$ cat src/rtl/seg_scan_ctrl_if.sv
// Producer/display-side bundle for seg_scan_ctrl: value handshake, live display controls and scan pins.
interface seg_scan_ctrl_if #(
  parameter int NUM_DIGITS = 4
);
  logic [4*NUM_DIGITS-1:0] Value;
  logic                    Load;
  logic                    Ready;
  logic [NUM_DIGITS-1:0]   DpMask;
  logic                    LzBlank;
  logic [7:0]              Segments;
  logic [NUM_DIGITS-1:0]   DigitEn;
  logic                    FrameDone;

  modport master (
    output Value, Load, DpMask, LzBlank,
    input  Ready, Segments, DigitEn, FrameDone
  );

  modport slave (
    input  Value, Load, DpMask, LzBlank,
    output Ready, Segments, DigitEn, FrameDone
  );
endinterface

$ cat src/rtl/seg_scan_ctrl.sv
// Seven-segment scan controller: BLANK/SHOW per digit, all outputs registered (one cycle after state decision).
// Load is accepted only while Ready=1; a pending value is swapped into the display at the frame-end edge.
module seg_scan_ctrl #(
  parameter int NUM_DIGITS = 4,
  parameter int DWELL      = 1000,
  parameter int BLANK      = 8
) (
  input logic          Clk,
  input logic          Rst_n,
  seg_scan_ctrl_if.slave bus
);
  localparam int MAXC = (DWELL > BLANK) ? DWELL : BLANK;
  localparam int CW   = (MAXC > 1) ? $clog2(MAXC) : 1;
  localparam int IW   = (NUM_DIGITS > 1) ? $clog2(NUM_DIGITS) : 1;
  localparam int VW   = 4 * NUM_DIGITS;

  localparam logic [CW-1:0] BLANK_LAST = CW'(BLANK - 1);
  localparam logic [CW-1:0] DWELL_LAST = CW'(DWELL - 1);
  localparam logic [IW-1:0] IDX_LAST   = IW'(NUM_DIGITS - 1);

  typedef enum logic {ST_BLANK, ST_SHOW} state_t;

  state_t          state, nstate;
  logic [CW-1:0]   cnt, ncnt;
  logic [IW-1:0]   idx, nidx;
  logic [VW-1:0]   displayed;
  logic [VW-1:0]   pending;
  logic [NUM_DIGITS-1:0] upper_zero;
  logic [3:0]      nib;
  logic [7:0]      nseg;
  logic [NUM_DIGITS-1:0] nen;
  logic            nfd;

  function automatic logic [6:0] hex7(input logic [3:0] n);
    case (n)
      4'h0: hex7 = 7'h3F; 4'h1: hex7 = 7'h06; 4'h2: hex7 = 7'h5B; 4'h3: hex7 = 7'h4F;
      4'h4: hex7 = 7'h66; 4'h5: hex7 = 7'h6D; 4'h6: hex7 = 7'h7D; 4'h7: hex7 = 7'h07;
      4'h8: hex7 = 7'h7F; 4'h9: hex7 = 7'h6F; 4'hA: hex7 = 7'h77; 4'hB: hex7 = 7'h7C;
      4'hC: hex7 = 7'h39; 4'hD: hex7 = 7'h5E; 4'hE: hex7 = 7'h79; default: hex7 = 7'h71;
    endcase
  endfunction

  // upper_zero[i]: nibbles i..NUM_DIGITS-1 of the displayed value are all zero
  always_comb begin
    upper_zero = '1;
    for (int i = 0; i < NUM_DIGITS; i++) begin
      for (int j = 0; j < NUM_DIGITS; j++) begin
        if (j >= i && displayed[4*j +: 4] != 4'h0) upper_zero[i] = 1'b0;
      end
    end
  end

  always_comb begin
    nstate = state;
    ncnt   = cnt + CW'(1);
    nidx   = idx;
    if (state == ST_BLANK) begin
      if (cnt == BLANK_LAST) begin
        nstate = ST_SHOW;
        ncnt   = '0;
      end
    end else if (cnt == DWELL_LAST) begin
      nstate = ST_BLANK;
      ncnt   = '0;
      nidx   = (idx == IDX_LAST) ? '0 : idx + IW'(1);
    end
  end

  // Outputs are precomputed from the next state so they are valid in the same cycle as that state
  always_comb begin
    nib  = displayed[{nidx, 2'b00} +: 4];
    nseg = 8'h00;
    nen  = '0;
    if (nstate == ST_SHOW) begin
      nen       = NUM_DIGITS'(1) << nidx;
      nseg[7]   = bus.DpMask[nidx];
      nseg[6:0] = (bus.LzBlank && nidx != '0 && upper_zero[nidx]) ? 7'h00 : hex7(nib);
    end
    nfd = (nstate == ST_SHOW) && (nidx == IDX_LAST) && (ncnt == DWELL_LAST);
  end

  always_ff @(posedge Clk or negedge Rst_n) begin
    if (!Rst_n) begin
      state         <= ST_BLANK;
      cnt           <= '0;
      idx           <= '0;
      displayed     <= '0;
      pending       <= '0;
      bus.Ready     <= 1'b1;
      bus.Segments  <= 8'h00;
      bus.DigitEn   <= '0;
      bus.FrameDone <= 1'b0;
    end else begin
      state         <= nstate;
      cnt           <= ncnt;
      idx           <= nidx;
      bus.Segments  <= nseg;
      bus.DigitEn   <= nen;
      bus.FrameDone <= nfd;
      // Ready and a frame-end swap are mutually exclusive, so a boundary load lands in pending only
      if (bus.FrameDone && !bus.Ready) begin
        displayed <= pending;
        bus.Ready <= 1'b1;
      end
      if (bus.Load && bus.Ready) begin
        pending   <= bus.Value;
        bus.Ready <= 1'b0;
      end
    end
  end
endmodule

$ cat src/flat_wrapper.sv
// flat-port wrapper written by rule: the top's interface ports become plain ports
module seg_scan_ctrl_flat 
#(
  parameter int NUM_DIGITS = 4,
  parameter int DWELL      = 1000,
  parameter int BLANK      = 8
)
  (Clk, Rst_n, bus_Value, bus_Load, bus_DpMask, bus_LzBlank, bus_Ready, bus_Segments, bus_DigitEn, bus_FrameDone);
  seg_scan_ctrl_if #(.NUM_DIGITS(NUM_DIGITS)) bus_i ();
  input logic Clk;
  input logic Rst_n;
  input wire logic [$bits(bus_i.Value)-1:0] bus_Value;
  input wire logic [$bits(bus_i.Load)-1:0] bus_Load;
  input wire logic [$bits(bus_i.DpMask)-1:0] bus_DpMask;
  input wire logic [$bits(bus_i.LzBlank)-1:0] bus_LzBlank;
  output wire logic [$bits(bus_i.Ready)-1:0] bus_Ready;
  output wire logic [$bits(bus_i.Segments)-1:0] bus_Segments;
  output wire logic [$bits(bus_i.DigitEn)-1:0] bus_DigitEn;
  output wire logic [$bits(bus_i.FrameDone)-1:0] bus_FrameDone;
  assign bus_i.Value = bus_Value;
  assign bus_i.Load = bus_Load;
  assign bus_i.DpMask = bus_DpMask;
  assign bus_i.LzBlank = bus_LzBlank;
  assign bus_Ready = bus_i.Ready;
  assign bus_Segments = bus_i.Segments;
  assign bus_DigitEn = bus_i.DigitEn;
  assign bus_FrameDone = bus_i.FrameDone;
  seg_scan_ctrl #(.NUM_DIGITS(NUM_DIGITS), .DWELL(DWELL), .BLANK(BLANK)) u_core (.Clk(Clk), .Rst_n(Rst_n), .bus(bus_i));
endmodule
$ cat config.mk
export PLATFORM = asap7
export DESIGN_NAME = seg_scan_ctrl_flat
export DESIGN_NICKNAME = d
export VERILOG_FILES = /design/src/rtl/seg_scan_ctrl_if.sv /design/src/rtl/seg_scan_ctrl.sv /design/src/flat_wrapper.sv
export SDC_FILE = /design/constraint.sdc
export NUM_CORES = 1
export LEC_CHECK = 0
export BUFFER_PORTS_ARGS = -buffer_cell BUFx2_ASAP7_75t_R
export CAP_MARGIN = 20
export CORE_MARGIN = 3
export CORE_UTILIZATION = 28
export CORNER = TC
export DETAILED_ROUTE_END_ITERATION = 8
export PLACE_DENSITY = 0.57
export SETUP_SLACK_MARGIN = 30.0
export SLEW_MARGIN = 20
export SYNTH_ARGS = -nofsm -noshare
export SYNTH_HDL_FRONTEND = slang
export SYNTH_SLANG_ARGS = --single-unit
$ cat constraint.sdc
# times in ps, capacitances in fF
create_clock -name Clk -period 705 [get_ports Clk]
set_input_delay 141 -clock Clk [delete_from_list [all_inputs] [get_ports Clk]]
set_output_delay 141 -clock Clk [all_outputs]
set_load 1 [all_outputs]
$ cat asap7_excerpts/config.mk
# Excerpt of asap7/config.mk
# A value set with ?= is a default, which the design's own settings replace.
export DONT_USE_CELLS          = *x1p*_ASAP7* *xp*_ASAP7*
export DONT_USE_CELLS          += SDF* ICG*
export PLACE_DENSITY ?= 0.60
export MIN_ROUTING_LAYER       ?= M2
export MIN_CLK_ROUTING_LAYER   ?= M4
export MAX_ROUTING_LAYER       ?= M7
$ cat asap7_excerpts/tech.lef
# Excerpt of asap7/lef/asap7_tech_1x_201209.lef
LAYER M2
  TYPE ROUTING ;
  DIRECTION HORIZONTAL ;
  WIDTH 0.018 ;
  PITCH 0.045 0.036 ;
END M2
LAYER M3
  TYPE ROUTING ;
  DIRECTION VERTICAL ;
  PITCH 0.036 ;
  WIDTH 0.018 ;
END M3
LAYER M4
  TYPE ROUTING ;
  DIRECTION HORIZONTAL ;
  PITCH 0.048 ;
  WIDTH 0.024 ;
END M4
LAYER M5
  TYPE ROUTING ;
  DIRECTION VERTICAL ;
  PITCH 0.048 ;
  WIDTH 0.024 ;
END M5
LAYER M6
  TYPE ROUTING ;
  DIRECTION HORIZONTAL ;
  PITCH 0.064 ;
  WIDTH 0.032 ;
END M6
LAYER M7
  TYPE ROUTING ;
  DIRECTION VERTICAL ;
  PITCH 0.064 ;
  WIDTH 0.032 ;
  TYPE ROUTING ;
  DIRECTION VERTICAL ;
END M7
# Excerpt of asap7/lef/asap7sc7p5t_28_R_1x_220121a.lef
SITE asap7sc7p5t
  CLASS CORE ;
  SIZE 0.054 BY 0.270 ;
END asap7sc7p5t
$ cat asap7_excerpts/setRC.tcl
# Excerpt of asap7/setRC.tcl
# Resistance in kohm and capacitance in fF, per um of wire. Final timing uses extracted values instead.
set_layer_rc -layer M2 -resistance 4.62311E-02 -capacitance 1.84542E-01
set_layer_rc -layer M3 -resistance 3.63251E-02 -capacitance 1.53955E-01
set_layer_rc -layer M4 -resistance 2.03083E-02 -capacitance 1.89434E-01
set_layer_rc -layer M5 -resistance 1.93005E-02 -capacitance 1.71593E-01
set_layer_rc -layer M6 -resistance 1.18619E-02 -capacitance 1.76146E-01
set_layer_rc -layer M7 -resistance 1.25311E-02 -capacitance 1.47030E-01
set_wire_rc -signal -resistance 3.23151E-02 -capacitance 1.73323E-01
set_wire_rc -clock -resistance 5.13971E-02 -capacitance 1.44549E-01
$ cat asap7_excerpts/cells.lib
/* Excerpt of the cell library that the flow read, with its values unchanged. Cells: for some kinds
   of gate, the type with the most total area after synthesis of run 1. Some cells of the worst
   setup path after synthesis of run 1 are included. Some of that path's arcs have their delay
   table, in full. Where several tables fit an arc's edges, the slowest sets its delay; tables that
   set no delay on this path are left out. Units and nominal conditions, the same in each file, are
   given once. Everything else is left out. */
/* asap7/lib/NLDM/asap7sc7p5t_AO_RVT_TT_nldm_211120.lib.gz */
library (asap7sc7p5t_AO_RVT_TT_nldm_211120) {
  delay_model : table_lookup;
  capacitive_load_unit (1,ff);
  leakage_power_unit : "1pW";
  time_unit : "1ps";
  voltage_unit : "1V";
  nom_temperature : 25;
  nom_voltage : 0.7;
  operating_conditions (PVT_0P7V_25C) {
    process : 1;
    temperature : 25;
    voltage : 0.7;
  }
  cell (AOI21x1_ASAP7_75t_R) {
    area : 0.11664;
    leakage_power () {
      value : 126.959;
    }
    pin (Y) {
      direction : output;
      function : "(!A1 * !B) + (!A2 * !B)";
    }
    pin (A1) {
      direction : input;
      capacitance : 1.11252;
      rise_capacitance : 1.09883;
      fall_capacitance : 1.11252;
    }
    pin (A2) {
      direction : input;
      capacitance : 0.963289;
      rise_capacitance : 0.963289;
      fall_capacitance : 0.962465;
    }
    pin (B) {
      direction : input;
      capacitance : 1.13437;
      rise_capacitance : 1.13437;
      fall_capacitance : 1.1324;
    }
  }
}
/* asap7/lib/NLDM/asap7sc7p5t_OA_RVT_TT_nldm_211120.lib.gz */
library (asap7sc7p5t_OA_RVT_TT_nldm_211120) {
  lu_table_template (delay_template_7x7_x1) {
    variable_1 : input_net_transition;
    variable_2 : total_output_net_capacitance;
  }
  cell (OA211x2_ASAP7_75t_R) {
    area : 0.11664;
    pin (Y) {
      direction : output;
      function : "(A1 * B * C) + (A2 * B * C)";
      timing () {
        related_pin : "B";
        timing_sense : positive_unate;
        timing_type : combinational;
        when : "(A1 * A2 * C)";
        cell_fall (delay_template_7x7_x1) {
          index_1 ("5, 10, 20, 40, 80, 160, 320");
          index_2 ("1.44, 2.88, 5.76, 11.52, 23.04, 46.08, 92.16");
          values ( \
            "35.09, 39.0991, 45.5272, 56.2338, 75.6081, 113.393, 188.486", \
            "36.8354, 40.8781, 47.2683, 57.9714, 77.4708, 115.231, 190.341", \
            "40.1358, 44.159, 50.5925, 61.3056, 80.8182, 118.601, 193.693", \
            "47.7278, 51.6978, 58.1822, 68.9126, 88.4301, 126.244, 201.343", \
            "61.6576, 65.7377, 72.195, 82.9658, 102.491, 140.269, 215.308", \
            "82.877, 87.5061, 94.5731, 105.796, 125.486, 163.275, 238.28", \
            "113.474, 118.779, 126.622, 138.773, 158.961, 196.839, 271.905" \
          );
        }
      }
    }
    pin (A1) {
      direction : input;
      capacitance : 0.488092;
      rise_capacitance : 0.483123;
      fall_capacitance : 0.488092;
    }
    pin (A2) {
      direction : input;
      capacitance : 0.516908;
      rise_capacitance : 0.516651;
      fall_capacitance : 0.516908;
    }
    pin (B) {
      direction : input;
      capacitance : 0.393812;
      rise_capacitance : 0.393812;
      fall_capacitance : 0.387549;
    }
    pin (C) {
      direction : input;
      capacitance : 0.404454;
      rise_capacitance : 0.404454;
      fall_capacitance : 0.395856;
    }
  }
}
/* asap7/lib/NLDM/asap7sc7p5t_SEQ_RVT_TT_nldm_220123.lib */
library (asap7sc7p5t_SEQ_RVT_TT_nldm_220123) {
  lu_table_template (delay_template_7x7) {
    variable_1 : input_net_transition;
    variable_2 : total_output_net_capacitance;
  }
  cell (DFFASRHQNx1_ASAP7_75t_R) {
    area : 0.37908;
    leakage_power () {
      value : 288.555;
    }
    pin (QN) {
      direction : output;
      function : "IQN";
      timing () {
        related_pin : "CLK";
        timing_sense : non_unate;
        timing_type : rising_edge;
        cell_fall (delay_template_7x7) {
          index_1 ("5, 10, 20, 40, 80, 160, 320");
          index_2 ("0.72, 1.44, 2.88, 5.76, 11.52, 23.04, 46.08");
          values ( \
            "52.3163, 58.133, 67.2161, 80.6453, 102.26, 141.037, 216.121", \
            "54.0278, 59.8579, 68.9454, 82.3745, 103.994, 142.767, 217.848", \
            "57.3852, 63.2169, 72.3062, 85.7377, 107.359, 146.133, 221.215", \
            "63.0432, 68.8819, 77.9739, 91.4094, 113.046, 151.79, 226.828", \
            "71.2421, 77.1001, 86.1947, 99.6339, 121.274, 160.028, 235.072", \
            "82.509, 88.3227, 97.4044, 110.844, 132.466, 171.227, 246.26", \
            "97.6352, 103.419, 112.47, 125.896, 147.549, 186.348, 261.403" \
          );
        }
      }
    }
    pin (CLK) {
      direction : input;
      capacitance : 0.462899;
      rise_capacitance : 0.462899;
      fall_capacitance : 0.461096;
    }
    pin (D) {
      direction : input;
      capacitance : 0.561679;
      rise_capacitance : 0.561679;
      fall_capacitance : 0.558755;
    }
    pin (RESETN) {
      direction : input;
      capacitance : 0.73979;
      rise_capacitance : 0.73979;
      fall_capacitance : 0.737324;
    }
    pin (SETN) {
      direction : input;
      capacitance : 1.07945;
      rise_capacitance : 1.07724;
      fall_capacitance : 1.07945;
    }
    ff (IQN,IQNN) {
      clear : "!SETN";
      clocked_on : "CLK";
      next_state : "!D";
      preset : "!RESETN";
    }
  }
}
/* asap7/lib/NLDM/asap7sc7p5t_SIMPLE_RVT_TT_nldm_211120.lib.gz */
library (asap7sc7p5t_SIMPLE_RVT_TT_nldm_211120) {
  cell (AND3x1_ASAP7_75t_R) {
    area : 0.08748;
    leakage_power () {
      value : 100.76;
    }
    pin (Y) {
      direction : output;
      function : "(A * B * C)";
    }
    pin (A) {
      direction : input;
      capacitance : 0.589755;
      rise_capacitance : 0.589102;
      fall_capacitance : 0.589755;
    }
    pin (B) {
      direction : input;
      capacitance : 0.553015;
      rise_capacitance : 0.553015;
      fall_capacitance : 0.541101;
    }
    pin (C) {
      direction : input;
      capacitance : 0.55229;
      rise_capacitance : 0.55229;
      fall_capacitance : 0.539277;
    }
  }
  cell (NOR2x1_ASAP7_75t_R) {
    area : 0.08748;
    leakage_power () {
      value : 82.0628;
    }
    pin (Y) {
      direction : output;
      function : "(!A * !B)";
    }
    pin (A) {
      direction : input;
      capacitance : 1.00136;
      rise_capacitance : 0.963743;
      fall_capacitance : 1.00136;
    }
    pin (B) {
      direction : input;
      capacitance : 1.01718;
      rise_capacitance : 1.01718;
      fall_capacitance : 1.01471;
    }
  }
}
---- Word-level counts from Yosys, hierarchy flattened ----
Memories as Yosys holds them, arrays and structs flattened.
Index checks and enable logic that the tools add are counted.
Widths: inputs -> output; s select.
cells by class
  eq/ne operators ......................... 5
  $add $sub $neg .......................... 2
  order comparisons ....................... 1
  muxes and demuxes ....................... 28
  shift-type cells ........................ 2
  reduce and logical (&&, ||, !) cells .... 13
operators by type and width
  kind                   number
  $mux 10                3
  $eq 10x10->1 const B   2
  $mux 1                 17
  $reduce_bool 4->1      4
  $shiftx 16x5->4        1
  $add 10x1->10 const B  1
  $eq 10x3->1 const B    1
  $mux 8                 1
  $mux 7                 1
  $logic_and 1x1->1      6
  $mux 2                 3
  $bmux 1 s2             2
  $eq 2x2->1 const B     2
  $mux 4                 1
  $reduce_bool 2->1      2
  $shl 1x2->4 const A    1
  $lt 2x3->1 const B     1
  $add 2x1->2 const B    1
  $logic_not 1->1        1
storage, ports and cells
  bits of input ports ..................... 24
  bits in read-only memories .............. 112
  memories ................................ 1
  word-level logic and storage cells ...... 61
  flip-flop bits (word level) ............. 59
  output and inout bits ................... 14
memories
  memory           depth  width  rd ports  clocked after Yosys merged registers in  wr ports  RTL line             source
  (no name shown)  16     7      1         0                                        0         seg_scan_ctrl.sv:35  case (n)

---- Logic depth before layout (Yosys ltp) ----
Gate-level depths: netlist of run 1.
  depth after elaboration ................. 10
  depth in mapped cells ................... 9
  gate-level depth less buffers ........... 9

---- Worst setup path before layout of run 1 ----
Ideal clock, no wire load.
  kind .................................... reg-to-reg
  start ................................... reg u_core.cnt[1]
  end ..................................... reg, netlist name u_core.bus.Segments[0]
  arrival ................................. 404.3 ps
  setup slack ............................. 280.9 ps
  setup time .............................. 19.7 ps
  data required time ...................... 685.3 ps
  path buffers ............................ 0
  stages on the path, launching flop included .. 10
  period minus slack after synthesis ...... 424.1 ps
  path through ............................ DFFASRHQNx1 OR4x1 OR4x2 XNOR2x2 INVx5 OA211x2 AOI221x1 XNOR2x1 OA21x2 OA211x2
between the ends
  longest elaborated chain between the ends .. 8
  elaborated cells between the ends (all ways) .. 16
  those cells by class .................... eq/ne (2); shift (1); mux (9); reduce/logical (3); memory (1)
RTL lines
  what                                                  RTL line             source
  start, declared                                       seg_scan_ctrl.sv:24  logic [CW-1:0] cnt, ncnt;
  start signal, assigned                                seg_scan_ctrl.sv:95  cnt <= ncnt;
  $eq 10x10->1 *                                        seg_scan_ctrl.sv:62  end else if (cnt == DWELL_LAST) begin
  $mux 2 *                                              seg_scan_ctrl.sv:62
  $mux 2 *                                              seg_scan_ctrl.sv:57  if (state == ST_BLANK) begin
  via u_core.nidx[0]                                    seg_scan_ctrl.sv:25  logic [IW-1:0] idx, nidx;
  branches (longest 3 deep; another with $mem_v2 16x7)  --
  $mux 7 *                                              seg_scan_ctrl.sv:77  nseg[6:0] = (bus.LzBlank && nidx != '0 && upper_zero[nidx]) ? 7'h00 : hex7(nib);
  $mux 8 *                                              seg_scan_ctrl.sv:74  if (nstate == ST_SHOW) begin
  via u_core.nseg[0]                                    seg_scan_ctrl.sv:30  logic [7:0] nseg;
Mark *: on every way through the listed nets, which the timed path passes. The select of a mux whose other input is x is not followed.
A chain may end at the register's enable or synchronous reset.

---- Worst setup path after layout of run 1 ----
  start ................................... reg u_core.cnt[0]
  end ..................................... reg, netlist name u_core.bus.Segments[0]
between the ends
  longest elaborated chain between the ends .. 8
  elaborated cells between the ends (all ways) .. 16
  those cells by class .................... eq/ne (2); shift (1); mux (9); reduce/logical (3); memory (1)
RTL lines
  what                                                  RTL line
  $eq 10x10->1 *                                        seg_scan_ctrl.sv:62
  $mux 2 *                                              seg_scan_ctrl.sv:62
  $mux 2 *                                              seg_scan_ctrl.sv:57
  via u_core.nidx[0]                                    seg_scan_ctrl.sv:25
  branches (longest 3 deep; another with $mem_v2 16x7)  --
  $mux 7 *                                              seg_scan_ctrl.sv:77
  $mux 8 *                                              seg_scan_ctrl.sv:74
  via u_core.nseg[0]                                    seg_scan_ctrl.sv:30
Marks and branches as above.

---- Cells and area after synthesis of run 1, for the excerpt's cell types ----
cells by type
  cell              number  area (sq um)
  DFFASRHQNx1       59      22.366
  AND3x1            27      2.362
  AOI21x1           19      2.216
  NOR2x1            18      1.575
  OA211x2           8       0.933
  other types (25)  147     12.889
  all cells         278     42.340

---- Worst setup path after synthesis of run 1, arc by arc ----
Ideal clock, no wire load.
launch
  kind .................................... reg-to-reg
  clock arrival at the launching flip-flop .. 0.0 ps
arcs
  cell         pins     transitions  input slew (ps)  load (fF)  cell delay (ps)
  DFFASRHQNx1  CLK->QN  rise->fall   0.0              3.68       69.2
  OR4x1        D->Y     fall->fall   43.3             1.57       48.0
  OR4x2        C->Y     fall->fall   20.4             4.56       57.0
  XNOR2x2      B->Y     fall->rise   28.5             7.52       47.7
  INVx5        A->Y     rise->fall   38.2             1.98       10.2
  OA211x2      B->Y     fall->fall   11.0             1.35       36.9
  AOI221x1     C->Y     fall->rise   15.3             6.74       50.5
  XNOR2x1      B->Y     rise->rise   94.2             1.12       34.9
  OA21x2       A2->Y    rise->rise   31.5             0.52       25.8
  OA211x2      A2->Y    rise->rise   8.7              0.56       24.1
end of the path
  arrival ................................. 404.3 ps
  data required time ...................... 685.3 ps
  setup slack ............................. 280.9 ps

==> results of run 1 <==
## layer usage
metal	part of all wire, %	GRT usage, %	wire, microns
M5	3.5	1.108	28
M7	0	0	0
M3	40	4.577	326
M2	44	7.106	358
M6	0	0	0
M4	12	2.163	93
## area by class of cell
cell class	instances	area share, %
well taps	88	5.021
repair buffers	38	5.449
inverters	30	2.682
clock buffers	13	3.024
clock inverters	3	0.4565
multi-input cells	176	34.55
tie cells	59	5.050
flip-flops and latches	59	43.77
## Yosys cell counts
cell / instances
AND2x2: 12
AND3x1: 27
AND4x1: 4
AND5x1: 2
AO21x1: 21
AO221x1: 1
AO221x2: 1
AOI21x1: 19
AOI221x1: 1
BUFx2: 10
BUFx3: 2
DFFASRHQNx1: 59
INVx1: 29
INVx5: 1
MAJx3: 1
NAND2x1: 16
NOR2x1: 18
OA211x2: 8
OA21x2: 14
OA222x2: 3
OAI21x1: 1
OR2x2: 6
OR3x1: 11
OR4x1: 1
OR4x2: 2
OR5x1: 1
TIEHIx1: 1
XNOR2x1: 1
XNOR2x2: 2
XOR2x2: 3
## how the worst min path moves through the flow
stage                                      to  slack (ps)  cells after the start
after global routing      u_core.displayed[0]          63                      1
after global placement          u_core.cnt[0]          57                      0
after detailed placement        u_core.cnt[0]          59                      0
after floorplan                 u_core.cnt[0]          55                      0
after CTS                 u_core.displayed[0]          61                      1
final                     u_core.displayed[2]          60                      1
## critical path, stage by stage, from the launching register on
cell	delay [ps]
DFFASRHQNx1	80
OR4x1	50
OR4x2	59
XNOR2x2	50
INVx5	11
OA211x2	38
AOI221x1	55
XNOR2x1	37
OA21x2	27
OA211x2	24
## logic make-up after synthesis
kind of cell | share of synthesized area (%)
simple gates | 21.18
compound gates | 17.87
flops | 52.82
buf+inv | 5.372
xor+xnor | 2.307
fa+ha+maj | 0.3444
other cells | 0.1033
## state kept, by name, summed over array words and instances, names as in the netlist, 2 cells and up
name,cells
u_core.pending,16
u_core.idx,2
u_core.cnt,10
u_core.bus.DigitEn,4
u_core.bus.Segments,8
u_core.displayed,16
## power breakdown
group / internal (W) / switching (W) / total (W)
sequential: 0.0000674 / 0.0000000260 / 0.0000674
clock: 0.0000413 / 0.0000366 / 0.0000779
combinational: 0.00000223 / 0.00000494 / 0.00000720
## metrics by stage
stage / cell area [sq um] / setup WS (ps) / cells
after floorplan: 44.88 / 280.9 / 336
after global placement: 49.32 / 266.3 / 450
after detailed placement: 49.32 / 259.2 / 450
after CTS: 51.10 / 255.1 / 466
after global routing: 51.10 / 241.8 / 466
final: 51.10 / 255.0 / 466
==> flow_summary.toml, run 1 <==
[clock_tree]
cts_resized = 0
insertion_delay_ps = 61
postCtsSetupBuffers = 0
cts_buffer_depth = 2
h-tree-depth = 3
hold_buffers = 0
cts_buffers = 9
root_buffer = "BUFx4"
cts_sinks = 59
clk_pin_slew_ps = 21
cts_tree = "done"

[placement]
routabilityCongestion = 0.5112
port_buffers = 37
place.detailed.hpwl_microns = 612.9

[critical_path]
endpoint_kind = "register"
cp-endpoint = "u_core.bus.Segments[0]"
cp-start-kind = "register"
worstRegToRegCells = 9
worstPathMaxFanout = 9
cp.arrival_ps = 495
crit-reg2reg-launch = "u_core.cnt[0]"
reg2reg_slack_ps = 255
reg2reg_to = "u_core.bus.Segments[0]"
cp.required_ps = 750
worstSetupPathType = "reg2reg"
worstSetupStartpoint = "u_core.cnt[0]"

[global_routing]
grt_max_degree = 31
track_usage_pct = 3.009
globalRouteOverflowTotal = 0
grt_pass1_vias = 2520
grt_pass1_wl_mm = 1.316

[synthesis]
ys_seq_elements = 59
ys_types = 30
synth.area.top_cells = "DFFASRHQNx1, AND3x1, AOI21x1"
syn_avg_cell_area_sq_um = 0.1523
seq_area_frac_synth_pct = 52.82
yosys.area.top_type = "DFFASRHQNx1"
synth_top_area_share_pct = 52.82
syn-instance-count = 278
synth_warnings = 1
synth_area_sq_um = 42.34

[power_and_ir_drop]
vdd_drop_max_mv = 0.7753
leakagePower_nw = 40.23
cellPowerDensity_nw_per_um2 = 2985
power_w = 0.0001526

[detailed_routing]
drtIter0Drc = 97
drt.antenna.violating_nets = 0
routedWlPerCell_microns = 1.732
post-route-drc-count = 0
drt_wl_total_microns = 807
viasPerCell = 5.865
route.vias.total = 2733
first_pass_iters = 3

[hold_path]
hp-class = "reg2reg"
hold_path.startpoint = "u_core.displayed[2]"

[finish]
seq_area_sq_um = 22.37
fillers = 725
finish.utilization_pct = 35.09
syn_to_final_growth_pct = 20.70
nNetsFinal = 397
n_antenna_cell = 0
multi_input_area_sq_um = 17.66
layout-drive-gt1-share_pct = 28.31
layout_common_cells = "DFFASRHQNx1, TIEHIx1, BUFx2, INVx1, AND3x1"

[sta]
setup-violations-final = 0
skew_ps = 3.393
maxSlewHeadroom_pct = 43.47
holdWs_ps = 59.73
max_freq_mhz = 2222
setup_tns_ps = 0
hold_violations = 0
layout_min_cycle_time_ps = 450.0
rsz0062_at_grt = "no"
slew_violations = 0
worst_slew_pin_slew_ps = 180.9
period_share_pct = 63.82

[floorplan]
pin_count = 38
rows = 44
die_w_microns = 18.30
die-area_sq_um = 334.7
core_area_sq_um = 145.6
fp.dieH_microns = 18.30
start_util_pct = 29.07

[outcome]
status = "finished, final reports clean"

[run]
cap_violations = 0
Power figures use the tool's default switching activity.
==> inputs of run 2 (changes only) <==
Clock period 705 ps to 430 ps, I/O delays scaled along.
==> flow_summary.toml, run 2 (synthesis gave the netlist of run 1 again) <==
[outcome]
status = "finished, final reports clean"

[floorplan]
core_area_sq_um = 145.6
die_w_microns = 18.30
die-area_sq_um = 334.7
fp.dieH_microns = 18.30
pin_count = 38
start_util_pct = 29.07
rows = 44

[placement]
place.detailed.hpwl_microns = 628.2
post_dp_cell_area_sq_um = 50.46
port_buffers = 37
routabilityCongestion = 0.5200
place_inst = 463

[sta]
setup_tns_ps = 0
hold_violations = 0
skew_ps = 3.647
setup-violations-final = 0
worst_slew_pin_slew_ps = 137.3
period_share_pct = 91.37
layout_min_cycle_time_ps = 392.9
rsz0062_at_grt = "yes"
max_freq_mhz = 2545
maxSlewHeadroom_pct = 57.09
slew_violations = 0

[clock_tree]
clk_pin_slew_ps = 19
insertion_delay_ps = 61
cts_sinks = 59
cts_buffer_depth = 2
root_buffer = "BUFx4"
h-tree-depth = 3
hold_buffers = 0
cts_buffers = 9
cts_tree = "done"

[global_routing]
grt_pass1_vias = 2585
grt_max_degree = 31
track_usage_pct = 3.002
grt_pass1_wl_mm = 1.308
globalRouteOverflowTotal = 0

[detailed_routing]
drt.antenna.violating_nets = 0
route.vias.total = 2785
m3_wirelength_microns = 340
drtIter0Drc = 52
viasPerCell = 5.754
post-route-drc-count = 0
wl_m4_microns = 106
drt_wl_total_microns = 816
wl_m2_microns = 350
first_pass_iters = 4
routedWlPerCell_microns = 1.686

[critical_path]
worstRegToRegCells = 9
crit_slowest_cell = "DFFASRHQNx1"
cp.required_ps = 484
worstPathMaxFanout = 5
crit_path_max_incr_delay_ps = 63
crit_chain = "OR4x1 -> OR4x2 -> XNOR2x2 -> INVx5 -> OA211x2 -> AO221x2 -> AND2x2 -> OR3x1 -> OA211x2"
worstSetupPathType = "reg2reg"
path_common_cell = "OA211x2"
endpoint_kind = "register"
cp-start-kind = "register"
cp.arrival_ps = 447

[finish]
nNetsFinal = 416
syn_to_final_growth_pct = 24.45
stdcell_count = 484
reg_top3 = "u_core.displayed x16, u_core.pending x16, u_core.cnt x10"
finish.utilization_pct = 36.18
final_area_sq_um = 52.69
layout-drive-gt1-share_pct = 31.82
layout_common_cells = "DFFASRHQNx1, TIEHIx1, BUFx2, INVx1, AND3x1"
n_antenna_cell = 0

[run]
cap_violations = 0

[power_and_ir_drop]
leakagePower_nw = 44.12
cellPowerDensity_nw_per_um2 = 4659
vdd_drop_max_mv = 1.067

[hold_path]
hp-class = "in2async"
run 2: cell types whose count changed in the layout (fill, tap and decap cells not counted):
| cell | before | now |
|---|---|---|
| INVx2 | 0 | 1 |
| INVx1 | 29 | 28 |
| INVx3 | 2 | 1 |
| BUFx3 | 1 | 20 |
| INVx4 | 1 | 0 |
| BUFx2 | 38 | 39 |
run 2: cell type report:
type	count	area, sq um
Fill cell	753	92.93
Sequential cell	59	22.37
Multi-Input combinational cell	176	17.66
Timing Repair Buffer	57	4.447
Tie cell	59	2.581
Tap cell	88	2.566
Clock buffer	14	1.618
Inverter	30	1.385
Clock inverter	1	0.07290
run 2: repair_timing:
| item | 4_1_cts | 5_1_grt |
|---|---|---|
| setup endpoints to repair | 1 | 5 |
| gates resized for setup | 1 | 0 |
| pin swaps | 0 | 3 |
| cloned | 0 | 0 |
| setup buffers | 0 | 6 |
run 2: layer usage:
layer	GRT usage [%]	vias up	part of all wire (%)
M7	0	-	0
M6	0	0	0
M5	0.9433	0	2.3
M4	2.382	19	13
M3	4.823	105	42
M2	6.734	1547	43
M1	-	1114	-
run 2: metrics by stage:
| step | hold WS (ps) | setup slack, ps | power (W) |
|---|---|---|---|
| 6_report | 41.86 | 37.12 | 0.0002455 |
| 5_1_grt | 39.02 | 28.55 | 0.0002537 |
| 4_1_cts | 41.08 | 32.54 | 0.0002478 |
| 3_5_place_dp | 61.75 | 29.84 | 0.0001257 |
| 3_3_place_gp | 60.42 | 36.43 | 0.0001256 |
| 2_1_floorplan | 55.48 | 6.258 | 0.0001185 |
run 2: final timing paths:
kind	start	to	slack, ps
max	u_core.cnt[0]	u_core.bus.Segments[1]	37
min	Rst_n	u_core.pending[15]	42
max reg2reg	u_core.cnt[0]	u_core.bus.Segments[1]	37
min reg2reg	u_core.displayed[9]	u_core.displayed[9]	61
max in group asynchronous	Rst_n	u_core.bus.Segments[1]	280
min in group Clk	bus_Value[12]	u_core.pending[12]	44
run 2: where the power goes:
part,internal (W),switching (W)
combinational,0.00000365,0.00000802
sequential,0.000111,0.0000000362
clock,0.0000679,0.0000551
total,0.000182,0.0000632
run 2: worst max-delay path, delay by kind of cell (launching register included):
family / cells / cell delay, ps
AND/OR/NAND/NOR: 4 / 150
AO/OA/AOI/OAI: 3 / 118
flip-flops: 1 / 63
XOR/XNOR: 1 / 43
buffers and inverters: 1 / 11
==> inputs of run 3 (changes only) <==
Settings changed: RECOVER_POWER set to 50.
==> flow_summary.toml, run 3 (synthesis gave the netlist of run 1 again) <==
[clock_tree]
root_buffer = "BUFx4"
cts_buffers = 9
cts_sinks = 59
cts_buffer_depth = 2
hold_buffers = 0
clk_pin_slew_ps = 19
h-tree-depth = 3
cts_tree = "done"
insertion_delay_ps = 61

[sta]
worst_slew_pin_slew_ps = 137.0
skew_ps = 3.780
slew_violations = 0
rsz0062_at_grt = "yes"
max_freq_mhz = 2549
holdWs_ps = 41.77
setup_tns_ps = 0
hold_violations = 0
setup-violations-final = 0
layout_min_cycle_time_ps = 392.2
period_share_pct = 91.22
maxSlewHeadroom_pct = 57.19

[global_routing]
grt_pass1_vias = 2585
grt_max_degree = 31
globalRouteOverflowTotal = 0
track_usage_pct = 3.002
grt_pass1_wl_mm = 1.308

[placement]
port_buffers = 37
place.detailed.hpwl_microns = 628.2
routabilityCongestion = 0.5200

[run]
cap_violations = 0

[detailed_routing]
route.vias.total = 2795
post-route-drc-count = 0
routedWlPerCell_microns = 1.686
viasPerCell = 5.775
first_pass_iters = 4
m3_wirelength_microns = 338
drt.antenna.violating_nets = 0
wl_m2_microns = 348
drtIter0Drc = 49
wl_m4_microns = 109
drt_wl_total_microns = 816

[critical_path]
worstSetupPathType = "reg2reg"
reg2reg_slack_ps = 38
cp.required_ps = 484
path_common_cell = "OA211x2"
endpoint_kind = "register"
cp.arrival_ps = 446
reg2reg_to = "u_core.bus.Segments[1]"
worstPathMaxFanout = 5
crit_slowest_cell = "DFFASRHQNx1"
crit-reg2reg-launch = "u_core.cnt[0]"
worstRegToRegCells = 9
cp-start-kind = "register"
crit_chain = "OR4x1 -> OR4x2 -> XNOR2x2 -> INVx5 -> OA211x2 -> AO221x2 -> AND2x2 -> OR3x1 -> OA211x2"
crit_path_max_incr_delay_ps = 63

[power_and_ir_drop]
clockPowerShare_pct = 50.2
p_seq_share_pct = 45.1
vdd_drop_max_mv = 1.067
p_sw_share_pct = 25.80
cellPowerDensity_nw_per_um2 = 4666
combPwrFrac_pct = 4.7
internal_power_w = 0.0001822
leakagePower_nw = 43.88
p_switching_w = 0.00006336

[finish]
n_antenna_cell = 0
layout-drive-gt1-share_pct = 31.82
syn_to_final_growth_pct = 24.31
layout_common_cells = "DFFASRHQNx1, TIEHIx1, BUFx2, INVx1, AND3x1"
multi_input_area_sq_um = 17.66
nNetsFinal = 416
reg_top3 = "u_core.displayed x16, u_core.pending x16, u_core.cnt x10"
seq_area_sq_um = 22.37
fillers = 757

[floorplan]
fp.dieH_microns = 18.30
die_w_microns = 18.30
core_area_sq_um = 145.6
pin_count = 38
die-area_sq_um = 334.7
start_util_pct = 29.07
rows = 44

[hold_path]
hp-class = "in2async"

[outcome]
status = "finished, final reports clean"
## run 3: cell types whose count changed in the layout (fill, tap and decap cells not counted)
cell / previous run / this run
BUFx2: 39 / 43
BUFx3: 20 / 16
## run 3: power groups by stage
stage                     sequential [W]  clock, W  combinational (W)
after floorplan                 0.000114         0         0.00000448
after global placement          0.000114         0          0.0000117
after detailed placement        0.000114         0          0.0000117
after CTS                       0.000111  0.000125          0.0000117
after global routing            0.000111  0.000130          0.0000128
final                           0.000111  0.000123          0.0000116
## run 3: worst max-delay path, delay by kind of cell (launching register included)
kind            cells  cell delay [ps]
compound gates      3              118
flops               1               63
buf+inv             1               11
xor+xnor            1               43
simple gates        4              150
## run 3: layout make-up
cell class	instances	area share, %
flip-flops and latches	59	42.49
clock inverters	1	0.1385
repair buffers	57	8.338
multi-input cells	176	33.55
tie cells	59	4.903
inverters	30	2.632
well taps	88	4.875
clock buffers	14	3.075
## run 3: stage by stage
| step | std cells | total power [W] | setup slack, ps | utilization (%) | instance area (sq um) |
|---|---|---|---|---|---|
| 2_1_floorplan | 336 | 0.0001185 | 6.258 | - | 44.88 |
| 3_3_place_gp | 463 | 0.0001256 | 36.43 | 34.65 | 50.46 |
| 3_5_place_dp | 463 | 0.0001257 | 29.84 | 34.65 | 50.46 |
| 4_1_cts | 478 | 0.0002478 | 32.54 | 35.82 | 52.17 |
| 5_1_grt | 484 | 0.0002536 | 29.32 | 36.14 | 52.63 |
| 6_report | 484 | 0.0002456 | 37.76 | 36.14 | 52.63 |
## run 3: worst max-delay path by stage
stage,startpoint,to,cells after the start,slack (ps)
floorplan,u_core.cnt[1],u_core.bus.Segments[0],9,6
global placement,u_core.cnt[1],u_core.bus.Segments[0],8,36
detailed placement,u_core.cnt[1],u_core.bus.Segments[0],8,30
CTS,u_core.cnt[2],u_core.bus.Segments[6],10,33
global route,u_core.cnt[0],u_core.bus.Segments[1],9,29
finish,u_core.cnt[0],u_core.bus.Segments[1],9,38
## run 3: timing repair
| action | 4_1_cts | 5_1_grt |
|---|---|---|
| hold endpoints to repair | 0 | 0 |
| cloned | 0 | 0 |
| pin swaps | 0 | 3 |
| setup buffers | 0 | 6 |
| resized for setup | 1 | 0 |
| endpoints found under the setup margin | 1 | 5 |
## run 3: routing by layer
| layer | up-vias | part of all wire (%) | global-route usage (%) |
|---|---|---|---|
| M1 | 1114 | - | - |
| M2 | 1544 | 43 | 6.734 |
| M3 | 118 | 41 | 4.823 |
| M4 | 19 | 13 | 2.382 |
| M5 | 0 | 2.3 | 0.9433 |
| M6 | 0 | 0 | 0 |
| M7 | - | 0 | 0 |
